==> config.mk <==
export PLATFORM = asap7
export DESIGN_NAME = nonce_encoder
export DESIGN_NICKNAME = d
export VERILOG_FILES = /design/src/rtl/nonce_encoder.sv
export SDC_FILE = /design/constraint.sdc
export NUM_CORES = 1
export LEC_CHECK = 0
export ABC_AREA = 1
export BUFFER_PORTS_ARGS = -buffer_cell BUFx4_ASAP7_75t_R
export CAP_MARGIN = 20
export CORE_UTILIZATION = 55
export CORNER = TC
export CTS_CLUSTER_DIAMETER = 10
export CTS_CLUSTER_SIZE = 20
export DETAILED_ROUTE_END_ITERATION = 8
export GPL_TIMING_DRIVEN = 0
export PLACE_DENSITY_LB_ADDON = 0.12
export SYNTH_ARGS = -nofsm -noshare
export SYNTH_HDL_FRONTEND = slang
export SYNTH_SLANG_ARGS = --single-unit
==> constraint.sdc <==
# times in ps, capacitances in fF
create_clock -name clk -period 619 [get_ports clk]
set_input_delay 61.9 -clock clk [delete_from_list [all_inputs] [get_ports clk]]
set_output_delay 61.9 -clock clk [all_outputs]
set_load 2 [all_outputs]
==> src/rtl/nonce_encoder.sv <==
// nonce_encoder: work-issue front end. After a block start it holds issue for
// a fixed broadcast window, then hands out one nonce prefix per accepted
// round until the prefix space is exhausted or the block is stopped.
module nonce_encoder #(
   parameter int              NUM_CORES     = 4,
   parameter int              BROADCAST_CNT = 5,
   parameter longint unsigned MAX_PREFIX    = (64'd1 << (32 - $clog2(NUM_CORES))) - 64'd1
) (
   input  logic                              clk,
   input  logic                              rst,
   input  logic                              start_i,
   input  logic                              stop_i,
   input  logic                              ready_i,
   output logic                              newblock_o,
   output logic                              broadcast_o,
   output logic                              valid_o,
   output logic [31-$clog2(NUM_CORES):0]     nonce_prefix_o,
   output logic                              done_o,
   output logic                              busy_o
);

   localparam int CW  = $clog2(NUM_CORES);
   localparam int PW  = 32 - CW;
   // Counter only ever holds BROADCAST_CNT-1 down to 0.
   localparam int CTW = (BROADCAST_CNT > 1) ? $clog2(BROADCAST_CNT) : 1;

   localparam logic [PW-1:0]  MAX_P    = PW'(MAX_PREFIX);
   localparam logic [CTW-1:0] CNT_LOAD = CTW'(BROADCAST_CNT - 1);

   typedef enum logic [1:0] {
      S_IDLE,
      S_BROADCAST,
      S_ISSUE,
      S_DONE
   } state_t;

   state_t          r_state;
   state_t          w_state_next;
   logic [PW-1:0]   r_prefix;
   logic [PW-1:0]   w_prefix_next;
   logic [CTW-1:0]  r_cnt;
   logic [CTW-1:0]  w_cnt_next;
   logic            w_newblock_next;
   logic            w_accept;

   logic            r_newblock;
   logic            r_broadcast;
   logic            r_valid;
   logic            r_done;
   logic            r_busy;

   // A round is taken whenever the cores are ready while a round is presented.
   assign w_accept = (r_state == S_ISSUE) && ready_i;

   // Next-state, prefix and counter logic; start overrides stop and everything else.
   always_comb begin
      w_state_next    = r_state;
      w_prefix_next   = r_prefix;
      w_cnt_next      = r_cnt;
      w_newblock_next = 1'b0;
      if (start_i) begin
         w_state_next    = S_BROADCAST;
         w_prefix_next   = '0;
         w_cnt_next      = CNT_LOAD;
         w_newblock_next = 1'b1;
      end else begin
         // An accepted round advances the prefix even when stop arrives with it;
         // the last prefix never wraps.
         if (w_accept && (r_prefix != MAX_P)) begin
            w_prefix_next = r_prefix + PW'(1);
         end
         case (r_state)
            S_IDLE: begin
               w_state_next = S_IDLE;
            end
            S_BROADCAST: begin
               if (stop_i) begin
                  w_state_next = S_IDLE;
               end else if (r_cnt == '0) begin
                  w_state_next = S_ISSUE;
               end else begin
                  w_cnt_next = r_cnt - CTW'(1);
               end
            end
            S_ISSUE: begin
               if (stop_i) begin
                  w_state_next = S_IDLE;
               end else if (w_accept && (r_prefix == MAX_P)) begin
                  w_state_next = S_DONE;
               end
            end
            S_DONE: begin
               if (stop_i) begin
                  w_state_next = S_IDLE;
               end
            end
            default: begin
               w_state_next = S_IDLE;
            end
         endcase
      end
   end

   // State register plus registered decode of the next state onto the outputs.
   always_ff @(posedge clk) begin
      if (rst) begin
         r_state     <= S_IDLE;
         r_prefix    <= '0;
         r_cnt       <= '0;
         r_newblock  <= 1'b0;
         r_broadcast <= 1'b0;
         r_valid     <= 1'b0;
         r_done      <= 1'b0;
         r_busy      <= 1'b0;
      end else begin
         r_state     <= w_state_next;
         r_prefix    <= w_prefix_next;
         r_cnt       <= w_cnt_next;
         r_newblock  <= w_newblock_next;
         r_broadcast <= (w_state_next == S_BROADCAST);
         r_valid     <= (w_state_next == S_ISSUE);
         r_done      <= (w_state_next == S_DONE);
         r_busy      <= (w_state_next == S_BROADCAST) || (w_state_next == S_ISSUE);
      end
   end

   assign newblock_o     = r_newblock;
   assign broadcast_o    = r_broadcast;
   assign valid_o        = r_valid;
   assign nonce_prefix_o = r_prefix;
   assign done_o         = r_done;
   assign busy_o         = r_busy;

endmodule

==> run metrics, run 1 <==
Yosys warnings 1; CP max stage cell DFFHQNx1; final period utilization between 50% and 60%; clock share of power 31.2%; I/O pins 40; # nets final 332; mapped cell area 33.4 µm²; vias about 2200; WP buf/inv 2; Routed M3 length 267 µm; dpl cells around 380; # diodes 0; Worst setup SP type flip-flop; fin crit period 321 ps; worst hold start rst; routed wl M4 36 µm; Post-Syn Instances ~280; post-route ant nets 0; number of remaining DRC errors 0; maximum clock path buffer count 2; CTS tree built; flop2flop setup slack just under 300 ps; Post-Layout Cell Count 384; worst-path cell chain NOR2x1 > NAND2x2 > NOR2x1 > NAND2x2 > OAI21x1 > INVx3 > BUFx6f > NAND3x1 > OAI21x1 > NOR2x2; first-pass GRT wire length 917 µm; Pleak approximately 36 nW; Worst Path Arrival around 360 ps; PortBufs 39; WP data required around 660 ps; Reg2Reg Depth 10; post-DR vias/cell between 5 and 6; Final Max Slew Viols 0; Sink Count 40; fmax just over 3000 MHz; vias in the first global route approximately 2200; worst-margin pin slew 104 ps; hold endpoint broadcast_o$_SDFF_PP0_; Die Y slightly below 10 µm; RSZ-0062 raised after global routing false; # Post-CTS Setup Buffers 0; cell family contributing the most delay on the critical path simple AND/OR/NAND/NOR gates; logic gate share of total power under 10%; Setup-failing EPs final 0; P&R area growth vs syn 18.7%; Starting Density 57.2%; largest net degree at the start of global routing 12; Die X 9.79 µm; Post-CTS Resized 0; die area 95.9 µm²; WL M2 229 µm; Crit Path Category flip-flop to flip-flop; sequential share of the synthesized area 34.9%; post-synthesis area per instance 0.119 µm²; worst r2r src nonce_prefix_o[12]$_SDFFE_PP0P_; share of layout cells above drive strength 1 between 30% and 40%; average wire per standard cell 1.42 µm; HPWL after DPL ~450 µm; Yosys reg bits 40; Clock Latency Late Sink 53 ps; placer congestion estimate 0.533; internal power 0.0940 mW; sequential share of power 62.7%; reg2reg end nonce_prefix_o[25]$_SDFFE_PP0P_; total CTS buffers 5; status finished clean; drt pass-1 iters 4; Setup crit end kind flip-flop; Mapped Nets 286; P_sw about 0.029 mW; root buf cell BUFx2; Clk pin slew, worst setup/hold paths 35 ps; pwr/cell area 3100 nW/µm²; relative slew slack 67.5%; largest stage delay on the critical path 77 ps; crit path max fanout 10; MaxCap Viol Count 0; gr usage total 7.29%; Total Wirelength about 550 µm; Row Count 28; total grt overflow 0; Layout Skew 4.89 ps; Sw Share 23.4%; post-synth cell types 25; HP Class input pin to flip-flop; hold violation total from the final report 0; H-tree depth 2; DR iter-0 viols 32; Core ar. 58.4 µm²; setup_tns 0 ps; hold_buf cts 0; hold path depth 2; maximum ir drop on the vdd rail 0.825 mV
-- worst register-to-register path, delay by kind of cell, from the launching register on --
| kind | cells | stage delay (ps) |
|---|---|---|
| and+or+nand+nor | 6 | 119 |
| DFF | 1 | 76 |
| AOI/OAI and AO/OA | 2 | 58 |
| buffers and inverters | 2 | 56 |
-- placed cells by master, fill, tap and decap left out, types with 6 or more instances in the layout --
master / instances
NOR2x1: 36
OA21x2: 7
AOI21x1: 15
AO21x1: 13
BUFx2: 9
NAND3x1: 6
NOR2x2: 10
DFFHQNx1: 40
INVx1: 53
AND2x2: 16
NAND2x1: 33
BUFx4: 39
AND3x1: 12
OAI21x1: 8
-- how the worst max path moves through the flow --
stage	slack (ps)	from	endpoint	cells past startpoint
3_5_place_dp	302	nonce_prefix_o[12]$_SDFFE_PP0P_	nonce_prefix_o[27]$_SDFFE_PP0P_	10
6_report	298	nonce_prefix_o[12]$_SDFFE_PP0P_	nonce_prefix_o[25]$_SDFFE_PP0P_	10
3_3_place_gp	303	nonce_prefix_o[12]$_SDFFE_PP0P_	nonce_prefix_o[27]$_SDFFE_PP0P_	10
5_1_grt	286	nonce_prefix_o[12]$_SDFFE_PP0P_	nonce_prefix_o[25]$_SDFFE_PP0P_	10
4_1_cts	301	nonce_prefix_o[12]$_SDFFE_PP0P_	nonce_prefix_o[25]$_SDFFE_PP0P_	10
2_1_floorplan	328	nonce_prefix_o[2]$_SDFFE_PP0P_	nonce_prefix_o[21]$_SDFFE_PP0P_	9
-- cells in the mapped netlist (all sizes together) --
cell type	instances	area share, %
INV	55	7.3
NOR2	46	14
DFFHQN	40	35
NAND2	37	10
AND2	16	4.2
AND3	15	4.1
AOI21	15	5.2
AO21	13	3.4
OAI21	8	2.8
OA21	7	2.1
NAND3	6	2.9
NOR3	5	2.4
XOR2	5	2.4
BUF	4	1.1
OR3	3	0.79
AOI211	2	1.0
OR2	2	0.52
OR4	2	0.61
-- metal layers --
layer	vias to the layer above	share of wire, %	track usage (%)
M1	955	-	-
M2	1159	42	16.4
M3	83	49	14.9
M4	25	6.6	2.22
M5	0	2.4	1.75
M6	0	0	0
M7	-	0	0
-- sequential cells by signal, indices dropped and copies added, names as in the netlist --
register,flops
busy_o,1
r_cnt,3
newblock_o,1
r_state,2
broadcast_o,1
valid_o,1
nonce_prefix_o,30
done_o,1
-- layout make-up --
class                      count  area [µm²]
inverter                      55        2.45
clock buffer                   8       0.627
multi-input combinational    182        18.9
fill                         343        18.7
sequential                    40        11.7
tap                           56        1.63
buffer                         4       0.379
timing repair buffer          39        3.98
-- power groups by stage --
stage / clock network (mW) / registers, mW / logic (mW)
2_1_floorplan: 0 / 0.0804 / 0.00528
3_3_place_gp: 0 / 0.0804 / 0.00752
3_5_place_dp: 0 / 0.0804 / 0.00756
4_1_cts: 0.0390 / 0.0770 / 0.00755
5_1_grt: 0.0411 / 0.0770 / 0.00789
6_report: 0.0384 / 0.0770 / 0.00753
-- stage by stage --
| stage | power, mW | hold slack [ps] | worst slack (ps) | utilization [%] | instance area (µm²) |
|---|---|---|---|---|---|
| floorplan | 0.0857 | 56.2 | 328 | - | 33.4 |
| global placement | 0.0879 | 58.2 | 303 | 66.9 | 39.0 |
| detailed placement | 0.0880 | 58.8 | 302 | 66.9 | 39.0 |
| CTS | 0.124 | 25.2 | 301 | 67.9 | 39.7 |
| global route | 0.126 | 23.5 | 286 | 67.9 | 39.7 |
| finish | 0.123 | 26.3 | 298 | 67.9 | 39.7 |
-- cell families after synthesis --
logic type	share of synthesized area, %
simple gates	39.6
buf+inv	8.46
compound gates	14.6
flops	34.9
xor+xnor	2.40
Note: power is estimated with default switching activity, not from simulation.
==> run 2, diff against run 1 <==
--- a/config.mk
+++ b/config.mk
@@ -5,10 +5,10 @@
 export SDC_FILE = /design/constraint.sdc
 export NUM_CORES = 1
 export LEC_CHECK = 0
-export ABC_AREA = 1
+export ABC_AREA = 0
 export BUFFER_PORTS_ARGS = -buffer_cell BUFx4_ASAP7_75t_R
 export CAP_MARGIN = 20
-export CORE_UTILIZATION = 55
+export CORE_UTILIZATION = 50
 export CORNER = TC
 export CTS_CLUSTER_DIAMETER = 10
 export CTS_CLUSTER_SIZE = 20
==> constraint.sdc (replaced) <==
# times in ps, capacitances in fF
create_clock -name clk -period 280 [get_ports clk]
set_input_delay 28 -clock clk [delete_from_list [all_inputs] [get_ports clk]]
set_output_delay 28 -clock clk [all_outputs]
set_load 2 [all_outputs]
==> run 2 against run 1 <==
Effect of this change:
- the flow now finishes with violations (setup timing)
- core utilization increased by 0.99 points
- largest power group unchanged
- register-to-register slack got worse by 360 ps
- non-clock buffer count increased by 20
- die area decreased by 8.8%
- sequential share of layout area increased by 3.7 points
- clock-buffer cell count decreased by 1
- clock skew about the same
- synthesized cell count decreased by 23%
==> run metrics, run 2 <==
most common cell in the synthesized netlist INVx1; Sw Share 21.6%; Total Wirelength 465 µm; total CTS buffers 5; crit path max fanout 5; post-DR vias/cell 5.91; top layer in use M5; Routed M3 length 208 µm; RSZ-0062 raised after global routing true; main combinational cell family by area after synthesis simple AND/OR/NAND/NOR gates; post-synth top area cell DFFHQNx1; complex-gate fraction of the synthesized area 11.8%; placer congestion estimate 0.512; commonest non-fill, non-tap cell in the layout INVx1; maximum clock path buffer count 2; post-route ant nets 0; Die X 9.35 µm; vias 1955; share of layout cells above drive strength 1 approximately two fifths; Worst setup SP type flip-flop; hold violation total from the final report 0; vias in the first global route 1853; I/O pins 40; drt pass-1 iters 3; Adder-Cell Fraction of Synth Area 0%; share of the synthesized area in the top cell type 43.1%; async set-reset flop share out of synthesis 0%; sequential share of power 54.1%; cell family contributing the most delay on the critical path simple AND/OR/NAND/NOR gates; HPWL after DPL 345 µm; H-tree depth 2; WP data required 324 ps; fin crit period roughly 340 ps; dpl ws -83.8 ps; # nets final roughly 280; internal power approximately 0.25 mW; CTS tree built; clock share of power 41.0%; DR iter-0 viols 45; fmax 2920 MHz; Pleak 38.0 nW; Largest register FFs 30; Starting Density 52.8%; largest net degree at the start of global routing 14; logic gate share of total power 4.9%; maximum ir drop on the vdd rail 3.15 mV; worst-path cell chain OR5x1 > OR5x1 > AO211x2 > BUFx3 > OR3x2 > XNOR2x2 > AND2x2; post-synthesis area per instance 0.125 µm²; P_sw 0.0677 mW; Yosys warnings 1; xor/xnor share of the synthesized area 4.74%; PortBufs 39; Sink Count 40; Worst Path Arrival 386 ps; total grt overflow 0; status complete, but fails checks; routed wl M4 35 µm; post-synth cell types 22; root buf cell BUFx2; Setup-failing EPs final 34; HP Class input pin to flip-flop; Main synth FF type DFFHQNx1; Clk pin slew, worst setup/hold paths 39 ps; failing checks setup timing; average wire per standard cell approximately 1.4 µm; top cells by count, synth INVx1, DFFHQNx1, AND3x1, OR3x1, OR4x1; sequential share of the synthesized area a little over two fifths; worst-margin pin slew 56.9 ps; P&R area growth vs syn 30.4%; final period utilization 122%; Core ar. roughly 50 µm²; Post-Syn Instances 216; most frequent cells in the layout INVx1, DFFHQNx1, BUFx4; Yosys reg bits 40; simple-gate share of the synthesized area a little under a third; pwr/cell area approximately 9000 nW/µm²; MaxCap Viol Count 0; Layout Skew a little under 5 ps; Crit Path Category flip-flop to flip-flop; Final Max Slew Viols 0; gr usage total approximately 7%; relative slew slack 82.2%; Die Y 9.35 µm; Clock Latency Late Sink between 50 and 60 ps; setup_tns -1361 ps; mapped cell area roughly 27 µm²; die area 87.5 µm²; Mapped Nets 221; Row Count 26; WP buf/inv 1; # diodes 0; WL M2 199 µm; most common cell type on the critical path OR5x1; worst setup margin -62.5 ps; largest stage delay on the critical path 64 ps; leading post-synthesis cells by cell area DFFHQNx1, INVx1, AND3x1; first-pass GRT wire length 780 µm; number of remaining DRC errors 0; CP max stage cell DFFHQNx1; Setup crit end kind flip-flop
-- run 2: cell count changes after synthesis, moves of 5 or more --
cell	change
OR4x1	+11
XOR2x2	-5
NOR2x1	-31
OR3x1	+11
XNOR2x2	+8
AO21x1	-8
NOR2x2	-10
NAND2x1	-22
INVx1	-10
OR5x1	+5
AOI21x1	-10
AND3x1	+7
NAND3x1	-6
-- run 2: per-stage QoR --
stage	instance area [µm²]	total power [mW]	hold WS [ps]	cells	utilization (%)
4_1_cts	35.0	0.315	4.27	329	68.4
6_report	35.3	0.314	5.95	331	68.9
3_5_place_dp	32.6	0.193	54.7	307	63.7
5_1_grt	35.3	0.321	3.40	331	68.9
2_1_floorplan	27.1	0.187	25.2	216	-
3_3_place_gp	32.6	0.193	56.2	307	63.7
-- run 2: power by group through the flow --
stage	registers (mW)	clock network (mW)	logic, mW
2_1_floorplan	0.177	0	0.00987
3_3_place_gp	0.178	0	0.0149
3_5_place_dp	0.178	0	0.0149
5_1_grt	0.170	0.135	0.0161
6_report	0.170	0.129	0.0153
4_1_cts	0.170	0.130	0.0154
-- run 2: layout make-up --
type                       instances  area [µm²]
fill                             284        15.9
clock inverter                     1      0.0729
inverter                          43        1.88
clock buffer                       7        1.01
multi-input combinational        125        13.0
sequential                        40        11.7
tap                               52        1.52
timing repair buffer              57        5.57
buffer                             6       0.510
-- run 2: what timing repair did --
item                       in CTS  in global routing
setup buffers                  12                  3
hold endpoints to repair        4                  0
hold buffers                    2                  0
pin swaps                      17                 10
gates cloned                    1                  0
setup endpoints to repair      34                 34
gates resized for setup         4                  1
-- run 2: layer usage --
metal  track usage, %  vias up
M7                  0        -
M6                  0        0
M3               12.5       91
M1                  -      830
M4               2.48       26
M5               3.03        0
M2               15.7     1008
-- run 2: worst paths after layout --
kind / slack, ps / to / start / cells after the start
min reg2reg: 57 / nonce_prefix_o[11]$_SDFFE_PP0P_ / nonce_prefix_o[11]$_SDFFE_PP0P_ / 1
max reg2reg: -62 / nonce_prefix_o[24]$_SDFFE_PP0P_ / nonce_prefix_o[3]$_SDFFE_PP0P_ / 7
max: -62 / nonce_prefix_o[24]$_SDFFE_PP0P_ / nonce_prefix_o[3]$_SDFFE_PP0P_ / 7
min: 6 / r_cnt[2]$_SDFFE_PP0P_ / rst / 3
-- run 2: logic make-up after synthesis --
group	after synthesis
and+or+nand+nor	89
buffers and inverters	51
DFF	40
AOI/OAI and AO/OA	28
xor gates and xnor gates	8
-- run 2: worst register-to-register path: stages (launching register included) --
cell and delay, ps:
DFFHQNx1 64, OR5x1 63, OR5x1 57, AO211x2 32
BUFx3 22, OR3x2 42, XNOR2x2 33, AND2x2 19
==> run 3, diff against run 2 <==
--- a/config.mk
+++ b/config.mk
@@ -13,8 +13,8 @@
 export CTS_CLUSTER_DIAMETER = 10
 export CTS_CLUSTER_SIZE = 20
 export DETAILED_ROUTE_END_ITERATION = 8
-export GPL_TIMING_DRIVEN = 0
-export PLACE_DENSITY_LB_ADDON = 0.12
+export HOLD_SLACK_MARGIN = 10.0
+export PLACE_DENSITY = 0.86
 export SYNTH_ARGS = -nofsm -noshare
 export SYNTH_HDL_FRONTEND = slang
 export SYNTH_SLANG_ARGS = --single-unit
==> run 3 against run 2 <==
Effect of this change:
- the flow still finishes with violations (setup timing)
- highest routed layer unchanged
- critical endpoint is now nonce_prefix_o[18]$_SDFFE_PP0P_
- total power fell by 14%
- routed wire length up 13%
- sequential power hardly changed
- cell area rose by 8.4%
- clock skew is 1.3 ps higher
- first-iteration DRC count is 51% lower
- clock-buffer cell count is the same
- register-to-register slack better by 20 ps
- global-route usage is 0.66 points higher
- combinational power grew 5%
==> run metrics, run 3 (synthesis gave the netlist of run 2 again) <==
# nets final 320; Total Wirelength about 530 µm; hold path depth 3; Crit Path Category flip-flop to flip-flop; die area roughly 90 µm²; flop2flop setup slack -42 ps; final period utilization 115%; hold violation total from the final report 0; CTS tree built; failing checks setup timing; placer congestion estimate roughly 0.53; WP data required 322 ps; maximum clock path buffer count 2; Setup-failing EPs final 34; vias in the first global route 2050; H-tree depth 2; Row Count 26; worst hold start start_i; gr usage total 7.53%; total grt overflow 0; worst r2r src nonce_prefix_o[3]$_SDFFE_PP0P_; Largest register FFs 30; average wire per standard cell 1.44 µm; Clk pin slew, worst setup/hold paths 39 ps; hold endpoint newblock_o$_SDFF_PP0_; PortBufs 39; Setup crit end kind flip-flop; DR iter-0 viols 22; # diodes 0; maximum ir drop on the vdd rail 1.84 mV; Worst setup SP type flip-flop; Sink Count 40; area of the multi-input gates 13.3 µm²; Final Core Density between 70 and 80%; Clock Latency Late Sink 55 ps; post-route ant nets 0; relative slew slack a little over two thirds; Sequential Area 11.7 µm²; Worst Path Arrival 364 ps; fmax 3100 MHz; reg2reg end nonce_prefix_o[18]$_SDFFE_PP0P_; crit path max fanout 5; vias 2195; I/O pins 40; post-DR vias/cell between 5 and 6; total CTS buffers 5; HPWL after DPL 373 µm; Reg2Reg Depth 7; commonest non-fill, non-tap cell in the layout BUFx3; root buf cell BUFx2; HP Class input pin to flip-flop; largest net degree at the start of global routing 15; drt pass-1 iters 4; first-pass GRT wire length 852 µm; pwr/cell area 7080 nW/µm²; share of layout cells above drive strength 1 45.4%; number of remaining DRC errors 0; dpl ws -60.4 ps; Pleak ~45 nW; Die X 9.35 µm; P&R area growth vs syn 41.3%; MaxCap Viol Count 0; Starting Density 52.8%; Layout Skew 6.28 ps; most frequent cells in the layout BUFx3, INVx1, DFFHQNx1; fin crit period between 300 and 400 ps; worst setup margin -42.3 ps; Final Max Slew Viols 0; worst-margin pin slew 95.5 ps; Die Y 9.35 µm; Core ar. 51.2 µm²; fill count 229; RSZ-0062 raised after global routing true; status complete, but fails checks; setup_tns -985 ps
run 3: layer usage:
layer	GRT usage (%)	wire (µm)
M2	15.9	198
M7	0	0
M5	3.03	19
M3	14.8	253
M6	0	0
M4	3.00	55
run 3: layout make-up:
class / count / area share, %
Clock buffer: 7 / 1.56
Multi-Input combinational cell: 126 / 34.8
Timing Repair Buffer: 99 / 24.3
Tap cell: 52 / 3.97
Inverter: 43 / 4.92
Sequential cell: 40 / 30.5
run 3: critical path, cell delays in order, from the launching register on:
cell      delay [ps]
DFFHQNx1          61
OR5x1             53
OR5x1             58
BUFx3             25
AO211x2           29
OR4x1             45
NAND2x1           13
AND3x1            25
run 3: worst max path at each step:
stage | startpoint | end
final | nonce_prefix_o[3]$_SDFFE_PP0P_ | nonce_prefix_o[18]$_SDFFE_PP0P_
after CTS | nonce_prefix_o[1]$_SDFFE_PP0P_ | nonce_prefix_o[22]$_SDFFE_PP0P_
after global routing | nonce_prefix_o[3]$_SDFFE_PP0P_ | nonce_prefix_o[18]$_SDFFE_PP0P_
after detailed placement | nonce_prefix_o[3]$_SDFFE_PP0P_ | nonce_prefix_o[22]$_SDFFE_PP0P_
after floorplan | nonce_prefix_o[0]$_SDFFE_PP0P_ | nonce_prefix_o[16]$_SDFFE_PP0P_
after global placement | nonce_prefix_o[4]$_SDFFE_PP0P_ | nonce_prefix_o[22]$_SDFFE_PP0P_
run 3: power by group:
part           internal, mW  leakage, nW  total (mW)  switching, mW
Clock                0.0312        0.614      0.0848         0.0536
Sequential            0.169         8.79       0.170       0.000950
Combinational       0.00795         35.6      0.0161        0.00812
Total                 0.208         45.0       0.271         0.0627
run 3: what timing repair did:
item,4_1_cts,5_1_grt
pin swaps,22,17
hold buffers,4,1
endpoints found under the setup margin,33,34
cloned,1,0
hold endpoints to repair,5,1
setup buffers,5,5
resized for setup,4,1
run 3: per-stage QoR:
step / power (mW) / hold slack (ps) / cell area [µm²] / std cells
floorplan: 0.187 / 25.2 / 27.1 / 216
global placement: 0.192 / 55.4 / 35.8 / 344
detailed placement: 0.192 / 54.5 / 35.8 / 344
CTS: 0.269 / 10.3 / 37.6 / 361
global route: 0.276 / 16.9 / 38.2 / 367
finish: 0.271 / 18.8 / 38.2 / 367
